<file path="config.mk">
export PLATFORM = asap7
export DESIGN_NAME = serial_adder_ctrl
export DESIGN_NICKNAME = d
export VERILOG_FILES = /design/src/rtl/serial_adder_pkg.sv /design/src/rtl/fa_bit.sv /design/src/rtl/serial_adder_ctrl.sv
export SDC_FILE = /design/constraint.sdc
export NUM_CORES = 1
export LEC_CHECK = 0
export ABC_AREA = 1
export BUFFER_PORTS_ARGS = -buffer_cell BUFx2_ASAP7_75t_R
export CAP_MARGIN = 30
export CORE_MARGIN = 1
export CORE_UTILIZATION = 50
export CORNER = TC
export DETAILED_ROUTE_END_ITERATION = 7
export PLACE_DENSITY = 0.83
export SETUP_SLACK_MARGIN = 10.0
export SYNTH_ARGS = -nofsm -noshare
export SYNTH_HDL_FRONTEND = slang
export SYNTH_SLANG_ARGS = --single-unit
</file>
<file path="constraint.sdc">
# times in ps, capacitances in fF
create_clock -name clk -period 240 [get_ports clk]
set_input_delay 48 -clock clk [delete_from_list [all_inputs] [get_ports clk]]
set_output_delay 48 -clock clk [all_outputs]
set_load 0.5 [all_outputs]
</file>
<file path="src/rtl/serial_adder_pkg.sv">
// Shared definitions for the bit-serial adder controller: state encoding,
// default operand width and the bit-counter width helper.
package serial_adder_pkg;

    typedef enum logic [1:0] {
        IDLE = 2'd0,
        RUN  = 2'd1,
        DONE = 2'd2
    } state_t;

    localparam int DEFAULT_WIDTH = 8;

    // A one-bit operand still needs a one-bit counter.
    function automatic int cnt_width(input int w);
        return (w <= 1) ? 1 : $clog2(w);
    endfunction

endpackage

</file>
<file path="src/rtl/fa_bit.sv">
// Single-bit full adder cell, purely combinational; the serial controller
// time-multiplexes this one cell over every operand bit.
module fa_bit (
    input  logic a,
    input  logic b,
    input  logic cin,
    output logic sum,
    output logic carry
);

    assign sum   = a ^ b ^ cin;
    assign carry = (a & b) | (a & cin) | (b & cin);

endmodule

</file>
<file path="src/rtl/serial_adder_ctrl.sv">
// Bit-serial adder controller: feeds one fa_bit cell LSB first, one bit per clock.
// Optional subtract mode (A-B, two's complement) under SERIAL_ADDER_SUB_EN.
module serial_adder_ctrl
    import serial_adder_pkg::*;
#(
    parameter int WIDTH = DEFAULT_WIDTH
) (
    input  logic             clk,
    input  logic             rst_n,
`ifdef SERIAL_ADDER_SUB_EN
    input  logic             sub,
`endif
    input  logic             start,
    input  logic [WIDTH-1:0] a,
    input  logic [WIDTH-1:0] b,
    input  logic             cin,
    output logic             busy,
    output logic             done,
    output logic [WIDTH-1:0] sum,
    output logic             cout,
    output state_t           state_dbg
);

    // Handshake: start is sampled only in IDLE; the accepting edge raises busy,
    // and done is a single-cycle pulse in the cycle after the last bit edge.

    localparam int CW = cnt_width(WIDTH);

    state_t           state, state_nx;
    logic [WIDTH-1:0] a_sh, b_sh, res_sh, res_next;
    logic [WIDTH-1:0] b_load;
    logic             c_load;
    logic             carry;
    logic [CW-1:0]    cnt;
    logic             last;
    logic             fa_s, fa_c;

    fa_bit u_fa (
        .a    (a_sh[0]),
        .b    (b_sh[0]),
        .cin  (carry),
        .sum  (fa_s),
        .carry(fa_c)
    );

`ifdef SERIAL_ADDER_SUB_EN
    // Subtract as A + ~B + 1, so cout=1 means no borrow.
    assign b_load = sub ? ~b : b;
    assign c_load = sub ? 1'b1 : cin;
`else
    assign b_load = b;
    assign c_load = cin;
`endif

    assign last = (cnt == CW'(WIDTH - 1));

    always_comb begin
        res_next            = res_sh >> 1;
        res_next[WIDTH-1]   = fa_s;
    end

    always_ff @(posedge clk or negedge rst_n) begin
        if (!rst_n) state <= IDLE;
        else        state <= state_nx;
    end

    always_comb begin
        state_nx = state;
        busy     = 1'b0;
        done     = 1'b0;
        case (state)
            IDLE: if (start) state_nx = RUN;
            RUN: begin
                busy = 1'b1;
                if (last) state_nx = DONE;
            end
            DONE: begin
                done     = 1'b1;
                state_nx = IDLE;
            end
            default: state_nx = IDLE;
        endcase
    end

    always_ff @(posedge clk or negedge rst_n) begin
        if (!rst_n) begin
            a_sh   <= '0;
            b_sh   <= '0;
            res_sh <= '0;
            carry  <= 1'b0;
            cnt    <= '0;
            sum    <= '0;
            cout   <= 1'b0;
        end else begin
            case (state)
                IDLE: if (start) begin
                    a_sh   <= a;
                    b_sh   <= b_load;
                    carry  <= c_load;
                    res_sh <= '0;
                    cnt    <= '0;
                end
                RUN: begin
                    a_sh   <= a_sh >> 1;
                    b_sh   <= b_sh >> 1;
                    carry  <= fa_c;
                    res_sh <= res_next;
                    cnt    <= cnt + CW'(1);
                    if (last) begin
                        sum  <= res_next;
                        cout <= fa_c;
                    end
                end
                default: ;
            endcase
        end
    end

    assign state_dbg = state;

endmodule
</file>
==> flow_summary.json, run 1 <==
{
  "power_density_nw_per_um2": 28300,
  "ys_seq_area_share_pct": 43.3,
  "p_switching_w": 0.000504,
  "synth_cell_type_count": 23,
  "slowest_stage": "DFFASRHQNx1",
  "grt_pass1_vias": 2030,
  "wl_m3_um": 256,
  "hold_viol": 0,
  "drtIter0Drc": 28,
  "fmaxAchievable_mhz": 4180,
  "pwr-share-clk_pct": 10.0,
  "clkTransAtPathRegs_ps": 35,
  "synth_cells": 227,
  "drt_wl_total_um": 523,
  "hold_path.class": "primary input to register",
  "internal_power_w": 0.000653,
  "ir_drop_uv": 6940,
  "drive_gt1_share_pct": 22.4,
  "grt_setup_unrepaired": "yes",
  "setup_tns_ps": 0,
  "ctsHtreeMaxLevel": 2,
  "drt_pass1_iterations": 2,
  "layout_common_cells": "39 x INVx1, 38 x DFFASRHQNx1, 38 x TIEHIx1",
  "drv_slew": 0,
  "finalCritPeriodShare_pct": 99.7,
  "worstPathCellList": "BUFx3, NOR2x1, BUFx3",
  "areaGrowthSynthToFinish_pct": 23.1,
  "path_common_cell": "BUFx3",
  "vias": 2081,
  "cts_tree": "built",
  "max_slew_margin_pct": 47.2,
  "status": "finished, final reports clean",
  "wl_m4_um": 43,
  "gr-usage-all-layers_pct": 6.66,
  "cap_violations": 0,
  "nets": 333,
  "viasPerCell": 5.61,
  "antennaDiodeCount": 0,
  "cpPeakStageDelay_ps": 81,
  "path_delay_family": "flip-flops",
  "seq_power_share_pct": 32.2,
  "grt_overflow": 0,
  "timing_worst_slew_pin_value_ps": 169,
  "crit_required_ps": 192,
  "switching_share_pct": 43.6,
  "critPathBufInv": 2,
  "rows": 29,
  "power_leakage_nw": 26.8,
  "grt_max_degree": 39,
  "ios": 33,
  "post_drt_wl_per_cell_um": 1.41,
  "syn_area_per_cell_sq_um": 0.147,
  "yosys_warnings": 1,
  "hold_slack_ps": 9.69,
  "finClkSkew_ps": 5.11,
  "synth_top_area_cell": "DFFASRHQNx1",
  "die_x_um": 10.2,
  "drc": 0,
  "root_buffer": "BUFx2",
  "wl_m2_um": 203,
  "routabilityCongestion": 0.538,
  "synth_area_leaders": "DFFASRHQNx1 43%, NOR2x1 8.7%, NAND2x1 8.2%, NOR3x1 7.7%, AOI21x1 5.6%",
  "cts_buffers": 5,
  "dieArea_sq_um": 103,
  "endpoint_kind": "output pin",
  "fillers": 316,
  "yosysTopAreaCellShare_pct": 43.3,
  "die_y_um": 10.2,
  "syn_area_sq_um": 33.3,
  "combPwrFrac_pct": 57.8,
  "core-area_sq_um": 63.4,
  "start_util_pct": 52.5,
  "critPathKind": "register to output pin",
  "min_period_ps": 239,
  "clockBufferDepth": 2,
  "setup_viol": 0,
  "async_flop_share_pct": 100,
  "clock_sinks": 38,
  "critPathMaxFanout": 2,
  "grt_pass1_wl_um": 888,
  "port-buffer-count": 32,
  "startpoint_type": "register",
  "ys_seq_elements": 38,
  "clock_latency_ps": 52,
  "synthFlopType": "DFFASRHQNx1",
  "dpl.hpwl_um": 371,
  "critPathArrivalTime_ps": 191,
  "ant_nets": 0,
  "layout_commonest_cell": "INVx1"
}
## worst paths after layout
| kind | endpoint | slack (ps) | from | cells after the start |
|---|---|---|---|---|
| max | done | 0.8 | state_dbg[1]$_DFFE_PN0P_ | 3 |
| min | b_sh[7]$_DFFE_PN0P_ | 10 | b[7] | 3 |
| max reg2reg | cnt[0]$_DFFE_PN0P_ | 15 | state_dbg[1]$_DFFE_PN0P_ | 7 |
| min reg2reg | res_sh[1]$_DFFE_PN0P_ | 57 | res_sh[1]$_DFFE_PN0P_ | 1 |
| max in group asynchronous | carry$_DFFE_PN0P_ | 183 | rst_n | 1 |
| min in group asynchronous | a_sh[6]$_DFFE_PN0P_ | 23 | rst_n | 1 |
## cell families after synthesis
kind of cell	count (synthesis)	synth area share (%)
buf+inv	56	11.5
flops	38	43.3
fa+ha+maj	1	0.613
xor+xnor	1	0.482
compound gates	38	14.0
simple gates	92	30.0
other cells	1	0.131
## registers in the layout, indices dropped and copies added, names as in the netlist
signal,flops
a_sh,8
b_sh,8
carry,1
cnt,3
cout,1
res_sh,7
state_dbg,2
sum,8
## stage by stage
step	setup slack (ps)	util, %	std cells	instance area (sq um)	power, W
floorplan	18.3	-	264	34.9	0.000913
global placement	17.2	60.7	353	38.5	0.000975
detailed placement	11.8	60.7	353	38.5	0.000984
CTS	-0.496	63.6	366	40.3	0.00113
global route	-6.61	64.6	371	41.0	0.00120
finish	0.782	64.6	371	41.0	0.00116
## power by group through the flow
| stage | sequential (W) | clock [W] | combinational [W] |
|---|---|---|---|
| floorplan | 0.000366 | 0 | 0.000547 |
| global placement | 0.000380 | 0 | 0.000595 |
| detailed placement | 0.000382 | 0 | 0.000602 |
| CTS | 0.000374 | 0.000117 | 0.000642 |
| global route | 0.000379 | 0.000122 | 0.000703 |
| finish | 0.000373 | 0.000115 | 0.000669 |
## tightest hold or removal path, cell delays in order
cell and delay, ps:
BUFx2 15, INVx1 8, OAI21x1 8
## layer usage
metal	share of wire, %	GRT usage [%]
M2	39	15.4
M3	49	12.9
M4	8.2	2.34
M5	3.8	2.06
M6	0	0
M7	0	0
## timing repair
action,4_1_cts,5_1_grt
hold buffers,0,0
pin swaps,2,3
gates resized for setup,11,9
setup buffers,5,3
endpoints found under the setup margin,9,27
cloned,0,2
## cell type report
type	instances	area, sq um	share of cell area, %
Clock buffer	8	0.816	1.99
Inverter	42	1.98	4.84
Multi-Input combinational cell	132	15.0	36.6
Sequential cell	38	14.4	35.2
Tap cell	58	1.69	4.13
Tie cell	38	1.66	4.06
Timing Repair Buffer	55	5.39	13.2
## synthesized netlist by cell type (2+ instances only)
cell	count
AOI21x1	16
BUFx12f	2
BUFx3	5
BUFx4f	2
BUFx6f	4
DFFASRHQNx1	38
INVx1	39
NAND2x1	31
NAND3x1	9
NOR2x1	33
NOR2x2	2
NOR3x1	16
OAI21x1	13
OAI22x1	8
Power figures use the tool's default switching activity.
==> run 2: changes to the inputs <==
- CORE_ASPECT_RATIO: not set -> 0.8
==> flow_summary.json, run 2 (synthesized netlist as in run 1, its figures left out) <==
{
  "dieArea_sq_um": 103,
  "min_period_ps": 249,
  "drt_wl_total_um": 583,
  "drt_pass1_iterations": 3,
  "endpoint": "state_dbg[1]",
  "ir_drop_uv": 8110,
  "min_from": "a[7]",
  "r2r_start": "state_dbg[1]$_DFFE_PN0P_",
  "hold_viol": 0,
  "critPathMaxFanout": 9,
  "port-buffer-count": 32,
  "drv_slew": 0,
  "grt_overflow": 0,
  "r2r_slack_ps": 0.3,
  "clock_latency_ps": 53,
  "rr_endpoint": "b_sh[0]$_DFFE_PN0P_",
  "placed_area_sq_um": 38.8,
  "antennaDiodeCount": 0,
  "status": "finished with violations",
  "nets": 341,
  "setup_slack_ps": -9.04,
  "power.total_w": 0.00125,
  "max_slew_margin_pct": 43.8,
  "timing_worst_slew_pin_value_ps": 180,
  "power_leakage_nw": 29.1,
  "cts_tree": "built",
  "clock_sinks": 38,
  "critPathArrivalTime_ps": 201,
  "ant_nets": 0,
  "drive_gt1_share_pct": 28.7,
  "violations": "setup timing",
  "power_density_nw_per_um2": 29300,
  "routabilityCongestion": 0.514,
  "critPathKind": "register to output pin",
  "ios": 33,
  "grt_pass1_wl_um": 929,
  "critPathLaunch": "state_dbg[1]$_DFFE_PN0P_",
  "largestRegisters": "a_sh x8, b_sh x8, sum x8",
  "rows": 26,
  "endpoint_kind": "output pin",
  "finClkSkew_ps": 3.72,
  "grt_pass1_vias": 2082,
  "finalInstanceArea_sq_um": 42.8,
  "worst-r2r-cell-count": 8,
  "layout_common_cells": "39 x INVx1, 38 x DFFASRHQNx1, 38 x TIEHIx1",
  "areaGrowthSynthToFinish_pct": 28.6,
  "setup_viol": 2,
  "die_y_um": 9.30,
  "core-area_sq_um": 63.7,
  "post_drt_wl_per_cell_um": 1.56,
  "cap_violations": 0,
  "clockBufferDepth": 2,
  "root_buffer": "BUFx2",
  "gr-usage-all-layers_pct": 6.98,
  "finalCritPeriodShare_pct": 104,
  "ctsHtreeMaxLevel": 2,
  "die_x_um": 11.1,
  "hold_path.class": "primary input to register",
  "grt_setup_unrepaired": "yes",
  "clkTransAtPathRegs_ps": 35,
  "postCtsHoldBufs": 0,
  "cts_buffers": 5,
  "start_util_pct": 52.2,
  "setup_tns_ps": -17.2,
  "vias": 2178,
  "layout_commonest_cell": "INVx1",
  "drtIter0Drc": 52,
  "viasPerCell": 5.84,
  "grt_max_degree": 39,
  "dpl.hpwl_um": 393,
  "fmaxAchievable_mhz": 4020,
  "crit_required_ps": 192,
  "startpoint_type": "register",
  "drc": 0
}
==> run 2: worst min-delay path by stage <==
stage / depth (start not counted) / endpoint
after floorplan: 0 / a_sh[0]$_DFFE_PN0P_
after CTS: 3 / a_sh[7]$_DFFE_PN0P_
after detailed placement: 1 / res_sh[1]$_DFFE_PN0P_
after global routing: 3 / a_sh[7]$_DFFE_PN0P_
final: 3 / a_sh[7]$_DFFE_PN0P_
after global placement: 1 / res_sh[1]$_DFFE_PN0P_
==> run 2: layout make-up <==
type / instances / area [sq um]
Tap cell: 52 / 1.52
Inverter: 42 / 2.00
Timing Repair Buffer: 63 / 6.49
Clock buffer: 8 / 0.889
Fill cell: 320 / 20.9
Sequential cell: 38 / 14.4
Tie cell: 38 / 1.66
Multi-Input combinational cell: 132 / 15.8
==> run 2: power by group <==
group	total, W	internal, W	leakage (nW)	switching [W]
clock	0.000126	0.0000629	1.06	0.0000627
sequential	0.000366	0.000306	6.41	0.0000606
combinational	0.000762	0.000336	21.6	0.000426
total	0.00125	0.000705	29.1	0.000549
==> run 2: stage by stage <==
step | setup WS [ps] | util (%) | hold WS, ps | instances
after global routing | -16.4 | 67.2 | 2.47 | 373
after detailed placement | 20.8 | 61.0 | 56.5 | 353
after floorplan | 18.3 | - | 26.8 | 264
after global placement | 23.2 | 61.0 | 55.8 | 353
final | -9.04 | 67.2 | 6.11 | 373
after CTS | -9.48 | 64.9 | 4.00 | 366
==> run 2: what timing repair did <==
item / 4_1_cts / 5_1_grt
gates resized for setup: 28 / 15
endpoints found under the setup margin: 4 / 29
pin swaps: 1 / 2
setup buffers: 5 / 5
gates cloned: 0 / 2
==> run 2: critical path: stages, from the launching register on <==
cell and delay (ps):
DFFASRHQNx1 80, INVx5 17, BUFx6f 25, BUFx2 22
==> run 2: per-layer routing <==
layer  vias to the layer above  track usage, %  routed length, um
M2                        1213            15.4                213
M4                          20            2.53                 60
M6                           0               0                  0
M7                           -               0                  0
M3                         104            13.5                288
M5                           0            2.76                 21
M1                         841               -                  -
==> run 3: changes to the inputs <==
- GPL_TIMING_DRIVEN: not set -> 0
- SKIP_LAST_GASP: not set -> 1
==> flow_summary.json, run 3 (synthesized netlist as in run 1, its figures left out) <==
{
  "r2r_start": "state_dbg[1]$_DFFE_PN0P_",
  "ios": 33,
  "critPathMaxFanout": 3,
  "fillers": 326,
  "min_period_ps": 250,
  "cts_tree": "built",
  "fin_cells": 370,
  "min_from": "b[7]",
  "drc": 0,
  "grt_overflow": 0,
  "path_delay_family": "flip-flops",
  "largestRegisters": "a_sh x8, b_sh x8, sum x8",
  "clkTransAtPathRegs_ps": 37,
  "setup_viol": 11,
  "violations": "setup timing",
  "path_common_cell": "BUFx6f",
  "power.total_w": 0.00120,
  "start_util_pct": 52.2,
  "clock_latency_ps": 55,
  "critPathLaunch": "state_dbg[1]$_DFFE_PN0P_",
  "setup_slack_ps": -9.53,
  "fmaxAchievable_mhz": 4010,
  "hold_viol": 0,
  "drt_pass1_iterations": 3,
  "grt_pass1_wl_um": 926,
  "port-buffer-count": 32,
  "finClkSkew_ps": 5.63,
  "routabilityCongestion": 0.498,
  "critPathBufInv": 3,
  "layout_commonest_cell": "INVx1",
  "grtUsagem4_pct": 2.69,
  "grt_use_m2_pct": 16.7,
  "startpoint_type": "register",
  "critPathKind": "register to output pin",
  "max_slew_margin_pct": 45.2,
  "hold_path.class": "primary input to register",
  "postCtsHoldBufs": 0,
  "dpl.hpwl_um": 370,
  "critPathArrivalTime_ps": 202,
  "dp.cells": 348,
  "die_y_um": 9.30,
  "slowest_stage": "DFFASRHQNx1",
  "grt_busiest_layer": "M2",
  "drt_wl_total_um": 545,
  "core-area_sq_um": 63.7,
  "areaGrowthSynthToFinish_pct": 24.4,
  "clock_sinks": 38,
  "drive_gt1_share_pct": 23.6,
  "drv_slew": 0,
  "final_util_pct": 65.0,
  "m3_usage_pct": 12.7,
  "worstPathCellList": "INVx5, NOR2x2, BUFx6f, BUFx6f",
  "nets": 338,
  "crit_required_ps": 192,
  "layout_common_cells": "39 x INVx1, 38 x DFFASRHQNx1, 38 x TIEHIx1",
  "grt_max_degree": 39,
  "endpoint_kind": "output pin",
  "ctsHtreeMaxLevel": 2,
  "hold_slack_ps": 4.27,
  "timing_worst_slew_pin_value_ps": 175,
  "status": "finished with violations",
  "power_leakage_nw": 27.4,
  "ir_drop_uv": 8610,
  "gr-usage-all-layers_pct": 7.00,
  "root_buffer": "BUFx2",
  "drtIter0Drc": 52,
  "dieArea_sq_um": 103,
  "viasPerCell": 5.64,
  "cts_buffers": 5,
  "antennaDiodeCount": 0,
  "grt_setup_unrepaired": "yes",
  "finalCritPeriodShare_pct": 104,
  "cap_violations": 0,
  "post_drt_wl_per_cell_um": 1.47,
  "rows": 26,
  "setup_tns_ps": -37.9,
  "ant_nets": 0,
  "die_x_um": 11.1,
  "cpPeakStageDelay_ps": 81,
  "clockBufferDepth": 2,
  "power_density_nw_per_um2": 29000,
  "vias": 2086,
  "grt_pass1_vias": 1999
}
run 3: cell count changes in the layout (fill, tap and decap cells not counted):
| cell | change |
|---|---|
| BUFx6f | +3 |
| BUFx12f | -3 |
| INVx3 | +2 |
| NOR2x2 | -14 |
| BUFx10 | +2 |
| BUFx3 | -2 |
| INVx4 | -1 |
| BUFx12 | +1 |
| BUFx4f | -2 |
| BUFx8 | -3 |
| NOR2x1 | +14 |
run 3: through the flow:
| step | area [sq um] | setup slack, ps |
|---|---|---|
| finish | 41.4 | -9.53 |
| global route | 41.4 | -17.8 |
| CTS | 41.0 | -11.2 |
| detailed placement | 38.7 | -4.92 |
| global placement | 38.7 | -2.77 |
| floorplan | 34.9 | 18.3 |
run 3: path summary, 6_finish.rpt:
kind	to	slack, ps	cells past startpoint
worst max-delay path	busy	-10	4
worst min-delay path	b_sh[7]$_DFFE_PN0P_	4	3
worst max register to register	a_sh[6]$_DFFE_PN0P_	-6	6
worst min register to register	res_sh[1]$_DFFE_PN0P_	54	1
max in group asynchronous	b_sh[1]$_DFFE_PN0P_	183	1
min in group asynchronous	b_sh[7]$_DFFE_PN0P_	18	1
run 3: power by group:
group / internal [W] / switching, W / total (W)
Sequential: 0.000306 / 0.0000577 / 0.000363
Combinational: 0.000316 / 0.000398 / 0.000715
Clock: 0.0000576 / 0.0000647 / 0.000122
Total: 0.000680 / 0.000521 / 0.00120
run 3: area by class of cell:
type,instances,area (sq um),area share [%]
tie,38,1.66,4.02
timing repair buffer,47,4.05,9.80
clock buffer,7,0.773,1.87
multi-input combinational,132,15.0,36.3
sequential,38,14.4,34.8
tap,52,1.52,3.66
clock inverter,1,0.0729,0.176
inverter,42,1.98,4.79
buffer,13,1.91,4.62
run 3: worst register-to-register path: cells and delay by family (launching register included):
family	cells	stage delay, ps
flops	1	79
simple gates	1	16
buf+inv	3	79
compound gates	2	54
run 3: per-layer routing:
| metal | routed length [um] | vias to the layer above |
|---|---|---|
| M3 | 258 | 106 |
| M5 | 19 | 0 |
| M1 | - | 835 |
| M6 | 0 | 0 |
| M4 | 61 | 22 |
| M2 | 206 | 1123 |
| M7 | 0 | - |
run 3: timing repair:
item,4_1_cts,5_1_grt
gates cloned,2,0
setup buffers,10,3
pin swaps,2,1
endpoints found under the hold margin,0,0
resized for setup,11,8
endpoints found under the setup margin,26,33
